--- src/rtl/gcbank_ctrl_pkg.sv ---
// Shared definitions for the double-buffered gain-curve bank controller:
// FSM state encoding and the width of a bank-qualified RAM address.
package gcbank_ctrl_pkg;

    // Controller states: waiting, filling the shadow bank, or waiting for a
    // frame boundary to swap the freshly loaded bank in.
    typedef enum logic [1:0] {
        ST_IDLE = 2'd0,
        ST_LOAD = 2'd1,
        ST_PEND = 2'd2
    } state_e;

    // One bank-select bit sits above the bin index in every RAM address.
    localparam int unsigned BANK_SEL_W = 1;

    // Width of {bank, bin_index} for a curve of 2^log_fft_size bins.
    function automatic int unsigned bank_addr_w(input int unsigned log_fft_size);
        return log_fft_size + BANK_SEL_W;
    endfunction

endpackage

--- src/rtl/gcbank_ctrl.sv ---
// Gain-curve bank controller. The datapath reads the active bank while a
// serial loader fills the shadow bank; the banks swap only at a frame
// boundary once a complete curve has been written. A stalled loader is
// aborted after TIMEOUT cycles without address progress.
module gcbank_ctrl
    import gcbank_ctrl_pkg::*;
#(
    parameter int unsigned         LOGFFTSIZE = 10,
    parameter int unsigned         GCRVEWIDTH = 8,
    parameter int unsigned         TOWIDTH    = 24,
    parameter logic [TOWIDTH-1:0]  TIMEOUT    = 24'd5_000_000
) (
    input  logic                                   clk,
    input  logic                                   rst,
    input  logic                                   load_req,
    input  logic                                   frame_start,
    output logic                                   ld_run,
    input  logic [LOGFFTSIZE-1:0]                  ld_addr,
    input  logic [GCRVEWIDTH-1:0]                  ld_din,
    input  logic                                   ld_we,
    input  logic [LOGFFTSIZE-1:0]                  rd_addr,
    output logic [bank_addr_w(LOGFFTSIZE)-1:0]     ram_waddr,
    output logic [GCRVEWIDTH-1:0]                  ram_din,
    output logic                                   ram_we,
    output logic [bank_addr_w(LOGFFTSIZE)-1:0]     ram_raddr,
    output logic                                   active_bank,
    output logic                                   busy,
    output logic                                   err_timeout
);

    localparam logic [LOGFFTSIZE-1:0] ADDR_LAST = '1;
    localparam logic [TOWIDTH-1:0]    TO_LAST   = TIMEOUT - 1'b1;

    state_e                  state_q, state_d;
    logic                    active_bank_q, active_bank_d;
    logic                    err_timeout_q, err_timeout_d;
    logic [TOWIDTH-1:0]      to_cnt_q, to_cnt_d;
    logic [LOGFFTSIZE-1:0]   last_addr_q;
    // Set once the final bin has been written; the next ld_we-low cycle
    // marks the end of the load.
    logic                    last_seen_q, last_seen_d;

    // Next-state and control decode for the load/swap FSM.
    always_comb begin
        // NOTE: every signal written here gets a default first so no path
        // leaves it unassigned, which would infer a latch.
        state_d       = state_q;
        active_bank_d = active_bank_q;
        err_timeout_d = err_timeout_q;
        to_cnt_d      = to_cnt_q;
        last_seen_d   = last_seen_q;

        case (state_q)
            ST_IDLE: begin
                if (load_req) begin
                    state_d       = ST_LOAD;
                    err_timeout_d = 1'b0;
                    to_cnt_d      = '0;
                    last_seen_d   = 1'b0;
                end
            end

            ST_LOAD: begin
                // Any address movement counts as loader progress.
                if (ld_addr != last_addr_q) begin
                    to_cnt_d = '0;
                end else begin
                    to_cnt_d = to_cnt_q + 1'b1;
                end

                if (ld_we && (ld_addr == ADDR_LAST)) begin
                    last_seen_d = 1'b1;
                end

                // A finished curve wins over a coincident timeout.
                if (last_seen_q && !ld_we) begin
                    state_d = ST_PEND;
                end else if (to_cnt_q == TO_LAST) begin
                    state_d       = ST_IDLE;
                    err_timeout_d = 1'b1;
                end
            end

            ST_PEND: begin
                // The swap takes priority; a simultaneous load_req is dropped.
                if (frame_start) begin
                    active_bank_d = ~active_bank_q;
                    state_d       = ST_IDLE;
                end else if (load_req) begin
                    state_d       = ST_LOAD;
                    err_timeout_d = 1'b0;
                    to_cnt_d      = '0;
                    last_seen_d   = 1'b0;
                end
            end

            default: begin
                state_d = ST_IDLE;
            end
        endcase
    end

    // State registers with asynchronous reset so an abort mid-load is immediate.
    always_ff @(posedge clk or posedge rst) begin
        // NOTE: sequential state uses non-blocking assignments so every
        // register samples pre-edge values regardless of statement order.
        if (rst) begin
            state_q       <= ST_IDLE;
            active_bank_q <= 1'b0;
            err_timeout_q <= 1'b0;
            to_cnt_q      <= '0;
            last_addr_q   <= '0;
            last_seen_q   <= 1'b0;
        end else begin
            state_q       <= state_d;
            active_bank_q <= active_bank_d;
            err_timeout_q <= err_timeout_d;
            to_cnt_q      <= to_cnt_d;
            last_addr_q   <= ld_addr;
            last_seen_q   <= last_seen_d;
        end
    end

    // Bank-qualified RAM ports: writes always go to the shadow bank and
    // reads to the active bank, so the two can never collide.
    always_comb begin
        ram_waddr   = {~active_bank_q, ld_addr};
        ram_raddr   = {active_bank_q, rd_addr};
        ram_din     = ld_din;
        ram_we      = ld_we && (state_q == ST_LOAD);
        ld_run      = (state_q == ST_LOAD);
        busy        = (state_q != ST_IDLE);
        active_bank = active_bank_q;
        err_timeout = err_timeout_q;
    end

endmodule

--- config.mk ---
export PLATFORM = ihp-sg13g2
export DESIGN_NAME = gcbank_ctrl
export DESIGN_NICKNAME = d
export VERILOG_FILES = /design/src/rtl/gcbank_ctrl_pkg.sv /design/src/rtl/gcbank_ctrl.sv
export SDC_FILE = /design/constraint.sdc
export NUM_CORES = 1
export LEC_CHECK = 0
export BUFFER_PORTS_ARGS = -buffer_cell sg13g2_buf_2
export CAP_MARGIN = 20
export CELL_PAD_IN_SITES_DETAIL_PLACEMENT = 1
export CELL_PAD_IN_SITES_GLOBAL_PLACEMENT = 1
export CORE_ASPECT_RATIO = 0.8
export CORE_UTILIZATION = 40
export DETAILED_ROUTE_END_ITERATION = 8
export GPL_ROUTABILITY_DRIVEN = 0
export GPL_TIMING_DRIVEN = 0
export MAX_ROUTING_LAYER = Metal4
export PLACE_DENSITY = 0.76
export SLEW_MARGIN = 20
export SYNTH_ARGS = -nofsm -noshare
export SYNTH_HDL_FRONTEND = slang
export SYNTH_SLANG_ARGS = --single-unit
--- constraint.sdc ---
create_clock -name clk -period 2.45 [get_ports clk]
set_input_delay 0.3675 -clock clk [delete_from_list [all_inputs] [get_ports clk]]
set_output_delay 0.3675 -clock clk [all_outputs]
set_load 0.03 [all_outputs]
--- ihp-sg13g2_excerpts/config.mk ---
# Excerpt of ihp-sg13g2/config.mk
# A value set with ?= is a default, which the design's own settings replace.
export DONT_USE_CELLS += \
sg13g2_lgcp_1 \
sg13g2_sighold \
sg13g2_slgcp_1 \
sg13g2_dfrbp_2
export IO_PLACER_V ?= Metal2
export IO_PLACER_H ?= Metal3
export MIN_ROUTING_LAYER    ?= Metal2
export MAX_ROUTING_LAYER    ?= Metal5
--- ihp-sg13g2_excerpts/tech.lef ---
# Excerpt of ihp-sg13g2/lef/sg13g2_tech.lef
LAYER Metal1
  TYPE ROUTING ;
  DIRECTION HORIZONTAL ;
  PITCH 0.42 ;
  WIDTH 0.16 ;
END Metal1
LAYER Metal2
  TYPE ROUTING ;
  DIRECTION VERTICAL ;
  PITCH 0.48 ;
  WIDTH 0.20 ;
END Metal2
LAYER Metal3
  TYPE ROUTING ;
  DIRECTION HORIZONTAL ;
  PITCH 0.42 ;
  WIDTH 0.20 ;
END Metal3
LAYER Metal4
  TYPE ROUTING ;
  DIRECTION VERTICAL ;
  PITCH 0.48 ;
  WIDTH 0.20 ;
END Metal4
LAYER Metal5
  TYPE ROUTING ;
  DIRECTION HORIZONTAL ;
  PITCH 0.42 ;
  WIDTH 0.20 ;
END Metal5
# Excerpt of ihp-sg13g2/lef/sg13g2_stdcell.lef
SITE CoreSite
  CLASS CORE ;
  SIZE 0.48 BY 3.78 ;
END CoreSite
--- ihp-sg13g2_excerpts/setRC.tcl ---
# Excerpt of ihp-sg13g2/setRC.tcl
# Resistance in kohm and capacitance in pF, per um of wire. Final timing uses extracted values instead.
set_layer_rc -layer Metal2 -resistance 2.53519E-03 -capacitance 1.69121E-04
set_layer_rc -layer Metal3 -resistance 1.54329E-03 -capacitance 1.82832E-04
set_layer_rc -layer Metal4 -resistance 6.31424E-04 -capacitance 1.66454E-04
set_layer_rc -layer Metal5 -resistance 6.84051E-04 -capacitance 8.57431E-05
set_wire_rc -signal -resistance 2.07259E-03 -capacitance 1.73072E-04
set_wire_rc -clock -resistance 2.48603E-03 -capacitance 1.44812E-04
--- ihp-sg13g2_excerpts/cells.lib ---
/* Parts of the Liberty data used for synthesis and timing (excerpt, values as in the source). It
   holds, for a selection of cell families, the type with the most instances after synthesis (run
   1). It also covers part of the worst setup path after layout (run 1). Delay tables are given for
   some arcs of that path, cut to the rows and columns near its slews and loads. Other cells,
   attributes and tables are omitted. */
/* ihp-sg13g2/lib/sg13g2_stdcell_typ_1p20V_25C.lib */
library (sg13g2_stdcell_typ_1p20V_25C) {
  delay_model : table_lookup;
  capacitive_load_unit (1,pf);
  leakage_power_unit : "1pW";
  time_unit : "1ns";
  voltage_unit : "1V";
  input_threshold_pct_fall : 50;
  input_threshold_pct_rise : 50;
  nom_temperature : 25;
  nom_voltage : 1.2;
  output_threshold_pct_fall : 50;
  output_threshold_pct_rise : 50;
  slew_lower_threshold_pct_fall : 20;
  slew_lower_threshold_pct_rise : 20;
  slew_upper_threshold_pct_fall : 80;
  slew_upper_threshold_pct_rise : 80;
  operating_conditions (sg13g2_stdcell_typ_1p20V_25C) {
    process : 1;
    temperature : 25;
    voltage : 1.2;
  }
  lu_table_template (TIMING_DELAY_7x7ds1) {
    variable_1 : input_net_transition;
    variable_2 : total_output_net_capacitance;
  }
  cell (sg13g2_a21o_1) {
    area : 12.7008;
    cell_leakage_power : 158.296;
    pin (X) {
      direction : "output";
      function : "((A1*A2)+B1)";
    }
    pin (A1) {
      direction : "input";
      capacitance : 0.00271758;
    }
    pin (A2) {
      direction : "input";
      capacitance : 0.00280734;
    }
    pin (B1) {
      direction : "input";
      capacitance : 0.00263163;
    }
  }
  cell (sg13g2_buf_1) {
    area : 7.2576;
    cell_leakage_power : 110.317;
    pin (X) {
      direction : "output";
      function : "A";
      timing () {
        related_pin : "A";
        timing_sense : positive_unate;
        timing_type : combinational;
        cell_fall (TIMING_DELAY_7x7ds1) {
          index_1 ("0.0186, 0.0966, 0.174");
          index_2 ("0.0234, 0.039, 0.0648, 0.108");
          values ( \
            "0.107891, 0.142774, 0.200168, 0.296146", \
            "0.142136, 0.177085, 0.234525, 0.330515", \
            "0.163464, 0.198522, 0.256115, 0.352066" \
          );
        }
      }
    }
    pin (A) {
      direction : "input";
      capacitance : 0.00226339;
    }
  }
  cell (sg13g2_dfrbpq_1) {
    area : 48.9888;
    cell_leakage_power : 510.516;
    pin (Q) {
      direction : "output";
      function : "IQ";
      timing () {
        related_pin : "CLK";
        timing_sense : non_unate;
        timing_type : rising_edge;
        cell_fall (TIMING_DELAY_7x7ds1) {
          index_1 ("0.0186, 0.0966, 0.174");
          index_2 ("0.001, 0.0234, 0.039");
          values ( \
            "0.154285, 0.209118, 0.243731", \
            "0.191894, 0.246853, 0.281603", \
            "0.217177, 0.272107, 0.306819" \
          );
        }
      }
    }
    pin (CLK) {
      direction : "input";
      capacitance : 0.00276968;
    }
    pin (D) {
      direction : "input";
      capacitance : 0.00141962;
    }
    pin (RESET_B) {
      direction : "input";
      capacitance : 0.00508666;
    }
    ff (IQ,IQN) {
      clear : "RESET_B'";
      clocked_on : "CLK";
      next_state : "D";
    }
  }
  cell (sg13g2_inv_2) {
    area : 7.2576;
    pin (Y) {
      direction : "output";
      function : "!(A)";
      timing () {
        related_pin : "A";
        timing_sense : negative_unate;
        timing_type : combinational;
        cell_rise (TIMING_DELAY_7x7ds1) {
          index_1 ("0.0186, 0.0966");
          index_2 ("0.001, 0.0468");
          values ( \
            "0.0178818, 0.0843021", \
            "0.0336635, 0.126716" \
          );
        }
      }
    }
    pin (A) {
      direction : "input";
      capacitance : 0.00567488;
    }
  }
  cell (sg13g2_nand2b_2) {
    area : 14.5152;
    pin (Y) {
      direction : "output";
      function : "!(!A_N*B)";
      timing () {
        related_pin : "A_N";
        timing_sense : positive_unate;
        timing_type : combinational;
        cell_fall (TIMING_DELAY_7x7ds1) {
          index_1 ("0.0186, 0.0966, 0.174");
          index_2 ("0.001, 0.0468");
          values ( \
            "0.0842136, 0.188233", \
            "0.122387, 0.226631", \
            "0.148539, 0.254066" \
          );
        }
      }
    }
    pin (A_N) {
      direction : "input";
      capacitance : 0.00219968;
    }
    pin (B) {
      direction : "input";
      capacitance : 0.00561566;
    }
  }
  cell (sg13g2_nand3_1) {
    area : 9.072;
    cell_leakage_power : 87.1848;
    pin (Y) {
      direction : "output";
      function : "!(A*B*C)";
    }
    pin (A) {
      direction : "input";
      capacitance : 0.00287977;
    }
    pin (B) {
      direction : "input";
      capacitance : 0.00300949;
    }
    pin (C) {
      direction : "input";
      capacitance : 0.00297917;
    }
  }
  cell (sg13g2_o21ai_1) {
    area : 9.072;
    cell_leakage_power : 126.64;
    pin (Y) {
      direction : "output";
      function : "!((A1+A2)*B1)";
    }
    pin (A1) {
      direction : "input";
      capacitance : 0.00337155;
    }
    pin (A2) {
      direction : "input";
      capacitance : 0.0033406;
    }
    pin (B1) {
      direction : "input";
      capacitance : 0.00320963;
    }
  }
  cell (sg13g2_or3_1) {
    area : 12.7008;
    pin (X) {
      direction : "output";
      function : "(A+B+C)";
      timing () {
        related_pin : "B";
        timing_sense : positive_unate;
        timing_type : combinational;
        cell_fall (TIMING_DELAY_7x7ds1) {
          index_1 ("0.0966, 0.174, 0.3294");
          index_2 ("0.001, 0.0234, 0.039");
          values ( \
            "0.156272, 0.231527, 0.269774", \
            "0.177169, 0.254006, 0.292505", \
            "0.209146, 0.28931, 0.328312" \
          );
        }
      }
    }
    pin (A) {
      direction : "input";
      capacitance : 0.00259423;
    }
    pin (B) {
      direction : "input";
      capacitance : 0.00252763;
    }
    pin (C) {
      direction : "input";
      capacitance : 0.00240308;
    }
  }
}
# Cells and area after synthesis (run 1), for the excerpt's cell types
# synth_cells_by_type
cell	n	total_area_um2
dfrbpq_1	39	1910.6
buf_1	36	261.3
o21ai_1	21	190.5
a21o_1	19	241.3
nand3_1	16	145.2
or3_1	4	50.8
nand2b_2	1	14.5
inv_2	1	7.3
types not in the excerpt (19)	110	1134.0
total	247	3955.4

# Cell delays on the worst setup path of the routed design (run 1)
# Extracted parasitics: loads include the wires, and delays are computed at the effective capacitance, not at the whole load.
# layout_path_start
kind	register to register
launch_clock_arrival_ns	0.2245
# layout_arcs
cell	pins	edges	wire_delay_in_ns	input_slew_ns	output_load_pF	cell_delay_ns	out_arrival_ns
dfrbpq_1	CLK->Q	rise->fall	0.0000	0.0382	0.0175	0.2041	0.4286
nand2b_2	A_N->Y	fall->fall	0.0001	0.0616	0.0147	0.1363	0.5651
inv_2	A->Y	fall->rise	0.0002	0.0694	0.0170	0.0573	0.6226
nand4_1	D->Y	rise->fall	0.0003	0.0490	0.0129	0.1880	0.8108
or3_1	B->X	fall->fall	0.0002	0.1728	0.0043	0.1881	0.9992
buf_4	A->X	fall->fall	0.0000	0.0392	0.0182	0.0842	1.0834
buf_1	A->X	fall->fall	0.0001	0.0287	0.0415	0.1524	1.2359
buf_4	A->X	fall->fall	0.0001	0.1330	0.0203	0.1251	1.3611
buf_1	A->X	fall->fall	0.0003	0.0335	0.0516	0.1769	1.5384
nor4_1	C->Y	fall->rise	0.0005	0.1637	0.0048	0.1835	1.7224
a21o_1	B1->X	rise->rise	0.0000	0.1549	0.0031	0.1094	1.8319
# layout_capture
arrival_ns	1.8319
required_ns	2.5621
path_slack_ns	0.7302

==> key figures, run 1 <==
Timing
  – Worst Tran Pin Value: between 0.3 and 0.4 ns
  – Slew headroom: 87.1%
  – RSZ-0062 raised after global routing: false
  – Final worst path period share: 70.2%
  – Final setup fails: 0
  – Worst hold slack: between 0.2 and 0.25 ns
  – Final Max Slew Viols: 0
  – Max-fanout violation count: 0
  – Hold Vio Cnt, Final: 0
  – Fin crit period: 1.72 ns
  – Post-Route Skew: 0.00611 ns
  – Max Clk Rate: between 500 and 600 MHz
  – Post-Route Setup TNS: 0 ns

Synthesis
  – Post-synth top area share: 48.3%
  – Synth area leader: dfrbpq_1
  – Synthesis Warnings: 1
  – Post-synth top cells: 39 x dfrbpq_1, 36 x buf_1, 21 x o21ai_1, 19 x a21o_1, 16 x nand3_1
  – Synth Register Bits: 39
  – Netlist Area Pre-Place: around 4000 um^2
  – Avg Cell Area, Syn: around 16 um^2
  – Top FF cell, synth: dfrbpq_1
  – Syn_nets: 280
  – Post-synth cell types: 27
  – Dominant cell by count in the synthesized netlist: dfrbpq_1
  – Cells after synthesis: 247
  – Top cells by area, synth: dfrbpq_1 48%, buf_1 6.6%, a21o_1 6.1%
  – Sequential fraction of the synthesis area: 48.3%

Clock network
  – CTS Hold Bufs: 0
  – Clock sinks: 39
  – Root buf cell: buf_4
  – Clk buf depth: 2
  – Cells resized by post-CTS repair: 0
  – Worst-path clk slew: 0.04 ns
  – H-tree depth: 3
  – Clk Latency, worst-skew pair: 0.23 ns
  – Postcts setup bufs: 0
  – Num CTS Buffers: 9
  – CTS tree: built

Detailed routing
  – Remaining antenna violation count: 0
  – Routed Metal2 length: 4950 um
  – Metal4 Routed Length: between 150 and 200 um
  – WL/cell: 28.5 um
  – DR vias: about 1,900
  – Via density per instance: 6.05
  – DR pass1 iterations: 4
  – Top Layer Used: Metal4
  – Post-Route WL: 9080 um
  – Remaining DRCs: 0
  – Metal3 WL: 3980 um
  – DRT iter0 DRCs: 95

Run
  – # Max-Cap Violations: 0

Setup path
  – Arr. time, crit path: approximately 1.8 ns
  – Type of origin of the critical path: register
  – Crit end category: register
  – Crit path kind: register to register
  – Worst Path Max Fanout: 8
  – Worst Path Required: 2.56 ns

Die
  – Rows: 23
  – Die height: 124 um
  – N_taps: 0
  – Die width: 146 um
  – IO Count: between 60 and 70
  – Die Area: around 18,000 um^2
  – Starting density of the core: 41.0%
  – Core Footprint: 9640 um^2

Layout
  – # fillers: 677
  – Multi-input gate area: 1680 um^2
  – P&R area growth vs syn: 17.1%
  – Layout Nets: around 350
  – Sequential cell area: between 1500 and 2000 um^2
  – Layout cell share with drive strength beyond 1: 20.7%
  – Util after Layout: 48.0%
  – Antenna Cells: 0

GRT
  – Grt ovf: 0
  – Vias in the first global route: 2,142
  – Gr usage total: 10.0%
  – Initial antenna violation count: 0
  – First-pass GRT wire length: 14,600 um
  – Largest net degree at the start of global routing: 9

Outcome
  – Status: completed

Power and ir drop
  – Pwr/cell area: 290 nW/um^2
  – Leak pwr: 0.304 uW
  – Max VDD drop: 3380 uV
  – Pwr Total: approximately 1300 uW

Place
  – HPWL after DPL: 7360 um
  – PortBufs: 49

Hold path
  – Worst min-delay path class: input pin to register
-- worst paths after layout --
| check | from | to | slack (ns) | cells after the start |
|---|---|---|---|---|
| setup / recovery | state_q[1] | to_cnt_q[14] | 0.73 | 10 |
| hold / removal | ld_addr[2] | last_addr_q[2] | 0.25 | 1 |
| setup reg to reg | state_q[1] | to_cnt_q[14] | 0.73 | 10 |
| hold reg to reg | state_q[1] | state_q[1] | 0.33 | 2 |
| max in group asynchronous | rst | last_addr_q[5] | 1.49 | 4 |
| min in group asynchronous | rst | to_cnt_q[9] | 0.41 | 2 |
-- through the flow --
step | instances | setup slack [ns] | instance area [um^2]
after floorplan | 247 | 1.19 | 3960
after global placement | 296 | 0.823 | 4400
after detailed placement | 309 | 0.583 | 4490
after CTS | 319 | 0.708 | 4630
after global routing | 319 | 0.615 | 4630
final | 319 | 0.730 | 4630
-- where the power goes --
part	switching, uW	internal (uW)	total (uW)
sequential	10.8	876	887
clock	139	136	275
combinational	114	66.4	181
total	264	1080	1340
-- final cells by class --
cell class              count  area share (%)
repair buffers             62            11.6
clock inverters             1           0.118
plain buffers              39            6.58
inverters                  11            1.33
flip-flops and latches     39            41.3
clock buffers               9            2.82
multi-input cells         158            36.2
-- layer usage --
| layer | track usage, % | up-vias |
|---|---|---|
| Metal1 | - | 1027 |
| Metal3 | 11.3 | 22 |
| Metal5 | - | - |
| Metal2 | 18.3 | 881 |
| Metal4 | 0.0763 | 0 |
-- placed cells by master (no fill, tap or decap), drive strengths merged, types with 2 or more instances in the layout --
| cell type | instances |
|---|---|
| nand3b | 4 |
| a21oi | 6 |
| o21ai | 21 |
| and4 | 3 |
| nor4 | 11 |
| nand2 | 13 |
| and2 | 6 |
| a21o | 19 |
| and3 | 3 |
| or3 | 4 |
| nor2 | 8 |
| nand2b | 2 |
| xnor2 | 11 |
| nor3 | 10 |
| inv | 12 |
| dfrbpq | 39 |
| or2 | 3 |
| or4 | 2 |
| nand3 | 16 |
| buf | 110 |
| nand4 | 15 |
-- flip-flops by register name, summed over array words and instances (netlist names) --
register     cells
active_bank      1
err_timeout      1
last_addr_q     10
last_seen_q      1
state_q          2
to_cnt_q        24
-- cell families (layout without fill, tap and decap cells) --
| kind of cell | Yosys count | count (layout) | share of synthesized area [%] |
|---|---|---|---|
| flops | 39 | 39 | 48.3 |
| xor+xnor | 11 | 11 | 4.04 |
| simple gates | 100 | 100 | 25.6 |
| buf+inv | 50 | 122 | 9.27 |
| mux | 1 | 1 | 0.459 |
| compound gates | 46 | 46 | 12.3 |
-- critical path, cell delays in order, from the launching register on --
cell	delay (ns)
dfrbpq_1	0.20
nand2b_2	0.14
inv_2	0.06
nand4_1	0.19
or3_1	0.19
buf_4	0.08
buf_1	0.15
buf_4	0.13
buf_1	0.18
nor4_1	0.18
a21o_1	0.11
Note: power is estimated with default switching activity, not from simulation.
==> run 2: changes to the inputs <==
==> constraint.sdc (replaced) <==
create_clock -name clk -period 1.7 [get_ports clk]
set_input_delay 0.255 -clock clk [delete_from_list [all_inputs] [get_ports clk]]
set_output_delay 0.255 -clock clk [all_outputs]
set_load 0.03 [all_outputs]
==> key figures, run 2 (same netlist as run 1, synthesis figures left out) <==
Power and ir drop
  – Leak pwr: 0.303 uW (-0.28%)
  – Cell Int Power: 1550 uW (+44%)
  – Combinational share of power: 13.5% (about the same)
  – Pwr/cell area: 417 nW/um^2 (+44%)
  – Max VDD drop: 4870 uV (+44%)
  – Switching part of the total power: 19.6% (-0.023 points)
  – Flop pwr share: 66.1% (about the same)
  – Clock share of power: 20.4% (about the same)
  – NetSw: 380 uW (+44%)
  – Pwr Total: 1930 uW (+44%)

Setup path
  – Arr. time, crit path: 1.68 ns (-0.15 ns)
  – Worst Path Max Fanout: 8 (unchanged)
  – Worst Path Required: 1.81 ns (-0.75 ns)
  – CP max stage delay: 0.20 ns (about the same)
  – Crit path kind: register to register
  – Crit-path cells: nand2b_2, inv_2, nand4_1, or3_1, buf_4, buf_2, buf_4, buf_2, nor4_1, a21o_1
  – Type of origin of the critical path: register
  – Crit end category: register
  – CP max stage cell: dfrbpq_1

Clock network
  – Num CTS Buffers: 9 (unchanged)
  – Root buf cell: buf_4
  – H-tree depth: 3 (unchanged)
  – Worst-path clk slew: 0.04 ns (about the same)
  – CTS Hold Bufs: 0 (unchanged)
  – Clk Latency, worst-skew pair: 0.23 ns (about the same)
  – Clk buf depth: 2 (unchanged)
  – Clock sinks: 39 (unchanged)
  – CTS tree: built

Die
  – N_taps: 0 (unchanged)
  – IO Count: 68 (unchanged)
  – Die Area: 18,100 um^2 (unchanged)
  – Die width: 146 um (unchanged)
  – Die height: 124 um (unchanged)
  – Rows: 23 (unchanged)
  – Starting density of the core: 41.0% (unchanged)
  – Core Footprint: 9640 um^2 (unchanged)

Layout
  – Layout cell share with drive strength beyond 1: 21.9% (+1.2 points)
  – Post-route cell area: 4640 um^2 (+0.31%)
  – # fillers: 677 (unchanged)
  – Util after Layout: 48.2% (+0.15 points)
  – Reg with most FFs: to_cnt_q
  – Sequential cell area: 1910 um^2 (unchanged)
  – Biggest regs: to_cnt_q: 24 flops, last_addr_q: 10 flops, state_q: 2 flops
  – Most frequent cells in the layout: 53 x buf_2, 46 x buf_1, 39 x dfrbpq_1
  – Antenna Cells: 0 (unchanged)
  – Number of flip-flops under the largest register name: 24 (unchanged)
  – Leading cell type in the layout, fill and taps excluded: buf_2
  – Layout Nets: 354 (+0.28%)
  – Multi-input gate area: 1680 um^2 (unchanged)
  – P&R area growth vs syn: 17.4%

Timing
  – Final setup fails: 0 (unchanged)
  – Slew headroom: 87.0% (-0.12 points)
  – Final worst path period share: 92.4% (+22 points)
  – Post-Route Skew: 0.00711 ns (+0.00100 ns)
  – Hold Vio Cnt, Final: 0 (unchanged)
  – RSZ-0062 raised after global routing: false
  – Post-Route Setup TNS: 0 ns (unchanged)
  – Max Clk Rate: 637 MHz (+9.5%)
  – Max-fanout violation count: 0 (unchanged)
  – Fin crit period: 1.57 ns (-0.149 ns)
  – Final Max Slew Viols: 0 (unchanged)
  – Worst Tran Pin Value: 0.326 ns (+0.00298 ns)

Detailed routing
  – DR pass1 iterations: 4 (unchanged)
  – WL/cell: 28.4 um (-0.28%)
  – DR vias: 1,943 (+0.67%)
  – Via density per instance: 6.07 (+0.36%)
  – DRT iter0 DRCs: 85 (-11%)
  – Remaining antenna violation count: 0 (unchanged)
  – Post-Route WL: 9090 um (about the same)
  – Remaining DRCs: 0 (unchanged)

GRT
  – First-pass GRT wire length: 14,600 um (unchanged)
  – Largest net degree at the start of global routing: 9 (unchanged)
  – Initial antenna violation count: 0 (unchanged)
  – Grt ovf: 0 (unchanged)
  – Vias in the first global route: 2,142 (unchanged)
  – Gr usage total: 10.0% (unchanged)

Place
  – PortBufs: 49 (unchanged)
  – Dpl cell area: 4490 um^2 (unchanged)
  – HPWL after DPL: 7360 um (unchanged)

Outcome
  – Status: completed

Run
  – # Max-Cap Violations: 0 (unchanged)

Hold path
  – Worst min-delay path class: input pin to register
run 2: what timing repair did:
| action | 4_1_cts | 5_1_grt |
|---|---|---|
| setup endpoints to repair | 6 | 11 |
| setup buffers | 0 | 1 |
| pin swaps | 0 | 1 |
| gates cloned | 0 | 0 |
| gates resized for setup | 1 | 3 |
run 2: final timing paths:
path                       startpoint             end  slack (ns)  cells after the start
setup / recovery           state_q[1]    to_cnt_q[14]        0.13                     10
hold / removal             ld_addr[2]  last_addr_q[2]        0.14                      1
setup reg to reg           state_q[1]    to_cnt_q[14]        0.13                     10
hold reg to reg            state_q[1]      state_q[1]        0.33                      2
max in group asynchronous         rst  last_addr_q[5]        0.84                      4
min in group asynchronous         rst     to_cnt_q[9]        0.31                      2
run 2: metal layers:
layer   vias up  wire length (um)  track usage, %
Metal2      886              4900            18.3
Metal4        0               186          0.0763
Metal1     1029                 -               -
Metal5        -                 0               -
Metal3       28              4000            11.3
run 2: power by group through the flow:
stage          Combinational, uW  Clock (uW)  Sequential (uW)
6_report                     261         396             1280
5_1_grt                      286         450             1280
4_1_cts                      265         413             1280
3_5_place_dp                 264           0             1290
3_3_place_gp                 250           0             1290
2_1_floorplan                150           0             1300
run 2: cell type report:
class	instances	share of cell area (%)
Sequential cell	39	41.1
Clock buffer	9	2.81
Inverter	11	1.33
Clock inverter	1	0.117
Multi-Input combinational cell	158	36.1
Timing Repair Buffer	63	11.9
Buffer	39	6.56
run 2: worst max-delay path: cells and delay by family, from the launching register on:
family,cells,cell delay (ns)
DFF,1,0.20
AOI/OAI and AO/OA,1,0.11
and+or+nand+nor,4,0.64
buffers and inverters,5,0.50
run 2: per-stage QoR:
step	hold slack [ns]	std cells	setup slack [ns]
after global routing	0.101	320	0.0196
after CTS	0.122	319	0.0121
after detailed placement	0.311	309	-0.0543
after global placement	0.315	296	0.186
after floorplan	0.287	247	0.480
final	0.139	320	0.129
==> run 3: changes to the inputs <==
--- a/config.mk
+++ b/config.mk
@@ -16,6 +16,7 @@
 export GPL_TIMING_DRIVEN = 0
 export MAX_ROUTING_LAYER = Metal4
 export PLACE_DENSITY = 0.76
+export REMOVE_ABC_BUFFERS = 1
 export SLEW_MARGIN = 20
 export SYNTH_ARGS = -nofsm -noshare
 export SYNTH_HDL_FRONTEND = slang
==> key figures, run 3 (same netlist as run 1, synthesis figures left out) <==
Outcome
  – Status: completed

Layout
  – Most frequent cells in the layout: 38 x dfrbpq_1, 34 x buf_2, 21 x o21ai_1
  – Number of flip-flops under the largest register name: 24 (unchanged)
  – Util after Layout: 43.5% (-4.7 points)
  – Leading cell type in the layout, fill and taps excluded: dfrbpq_1
  – P&R area growth vs syn: 5.96%
  – Final Non-Filler Cells: 265 (-17%)
  – Layout Nets: 299 (-16%)
  – Antenna Cells: 0 (unchanged)
  – Reg with most FFs: to_cnt_q
  – Layout cell share with drive strength beyond 1: 18.5% (-3.4 points)
  – Biggest regs: to_cnt_q: 24 flops, last_addr_q: 10 flops, state_q: 2 flops
  – Post-route cell area: 4190 um^2 (-9.8%)

GRT
  – Largest net degree at the start of global routing: 9 (unchanged)
  – Metal3 track demand over resource: 9.92% (-1.3 points)
  – Gr usage total: 8.88% (-1.1 points)
  – First-pass GRT wire length: 13,100 um (-10%)
  – Vias in the first global route: 2,023 (-5.6%)
  – GRT Metal4 Usage: 0% (-0.076 points)
  – Grt ovf: 0 (unchanged)
  – GR Util Metal2: 16.4% (-1.9 points)
  – Global route hottest layer: Metal2
  – Initial antenna violation count: 0 (unchanged)

Clock network
  – CTS tree: built
  – Root buf cell: buf_4
  – CTS Hold Bufs: 0 (unchanged)
  – Postcts setup bufs: 0 (unchanged)
  – H-tree depth: 3 (unchanged)
  – Clock sinks: 39 (unchanged)
  – Clk buf depth: 2 (unchanged)
  – Num CTS Buffers: 9 (unchanged)
  – Cells resized by post-CTS repair: 0 (-1)
  – Worst-path clk slew: 0.04 ns (about the same)
  – Clk Latency, worst-skew pair: 0.23 ns (about the same)

Timing
  – Hold Vio Cnt, Final: 0 (unchanged)
  – RSZ-0062 raised after global routing: false
  – Max Clk Rate: 655 MHz (+2.8%)
  – Slew headroom: 83.1% (-3.9 points)
  – Fin crit period: 1.53 ns (-0.0431 ns)
  – Final setup fails: 0 (unchanged)
  – Post-Route Skew: 0.00544 ns (-0.00167 ns)
  – Max-fanout violation count: 0 (unchanged)
  – Final worst path period share: 89.8% (-2.5 points)
  – Worst Tran Pin Value: 0.425 ns (+0.0985 ns)
  – Final Max Slew Viols: 0 (unchanged)

Setup path
  – Worst Path Required: 1.82 ns (about the same)
  – Crit-path cells: nand2b_2, inv_2, nand4_1, nor3_1, buf_1, buf_1, a21o_1, a21o_1
  – Cell family with most CP delay: buffers and inverters
  – Crit path kind: register to register
  – Arr. time, crit path: 1.65 ns (-0.03 ns)
  – Type of origin of the critical path: register
  – Crit end category: register
  – Worst Path Max Fanout: 8 (unchanged)
  – CP max stage cell: buf_1
  – Buf+Inv Stages, Crit Path: 3 (-2)
  – CP max stage delay: 0.22 ns (+0.02 ns)

Die
  – Die height: 124 um (unchanged)
  – Rows: 23 (unchanged)
  – Die width: 146 um (unchanged)
  – Die Area: 18,100 um^2 (unchanged)
  – IO Count: 68 (unchanged)
  – N_taps: 0 (unchanged)
  – Starting density of the core: 41.0% (unchanged)
  – Core Footprint: 9640 um^2 (unchanged)

Power and ir drop
  – Pwr/cell area: 455 nW/um^2 (+9.1%)
  – Leak pwr: 0.338 uW (+11%)
  – Pwr Total: 1910 uW (-1.5%)
  – Max VDD drop: 4020 uV (-17%)

Detailed routing
  – Remaining antenna violation count: 0 (unchanged)
  – Remaining DRCs: 0 (unchanged)
  – WL/cell: 30.4 um (+7.2%)
  – DRT iter0 DRCs: 92 (+8.2%)
  – Via density per instance: 6.82 (+12%)
  – DR vias: 1,806 (-7.1%)
  – Post-Route WL: 8070 um (-11%)
  – DR pass1 iterations: 4 (unchanged)

Run
  – # Max-Cap Violations: 0 (unchanged)

Place
  – HPWL after DPL: 6040 um (-18%)
  – Post-Place Cells: 256 (-17%)
  – PortBufs: 31 (-37%)
  – Dpl cell area: 4060 um^2 (-9.8%)

Hold path
  – Worst min-delay path class: input pin to register
-- run 3: cell count changes in the layout (fill, tap and decap cells not counted), sizes merged --
cell | previous run | this run
buf | 111 | 56
-- run 3: area by class of cell --
cell class,instances,area (um^2)
timing repair buffer,47,403
clock buffer,9,131
fill,650,5450
clock inverter,1,5.44
multi-input combinational,158,1680
inverter,11,61.7
sequential,39,1910
-- run 3: worst reg2reg max path, stage by stage, from the launching register on --
cell and delay, ns:
dfrbpq_1 0.21, nand2b_2 0.14, inv_2 0.06, nand4_1 0.16
nor3_1 0.17, buf_1 0.20, buf_1 0.22, a21o_1 0.15
a21o_1 0.10
-- run 3: path summary, 6_finish.rpt --
| kind | cells after the start | slack [ns] | end | startpoint |
|---|---|---|---|---|
| worst min-delay path | 1 | 0.13 | last_addr_q[9] | ld_addr[9] |
| worst min register to register | 2 | 0.34 | last_seen_q | last_seen_q |
| worst max-delay path | 8 | 0.17 | to_cnt_q[13] | state_q[1] |
| max in group asynchronous | 5 | 0.70 | active_bank | rst |
| worst max register to register | 8 | 0.17 | to_cnt_q[13] | state_q[1] |
| min in group asynchronous | 3 | 0.41 | to_cnt_q[17] | rst |
-- run 3: metrics by stage --
stage | worst slack [ns] | hold slack (ns) | TNS [ns]
after CTS | 0.0250 | 0.128 | 0
after global routing | 0.0142 | 0.108 | 0
after floorplan | 0.0873 | 0.287 | 0
after global placement | -0.450 | 0.311 | -5.98
final | 0.173 | 0.134 | 0
after detailed placement | 0.0230 | 0.322 | 0
-- run 3: per-layer routing --
metal	wire [um]	vias to the layer above
Metal1	-	918
Metal2	4460	870
Metal3	3520	18
Metal4	88	0
Metal5	0	-
-- run 3: where the power goes --
group	switching [uW]	internal, uW
clock	221	196
sequential	15.3	1260
combinational	135	74.4
total	372	1530
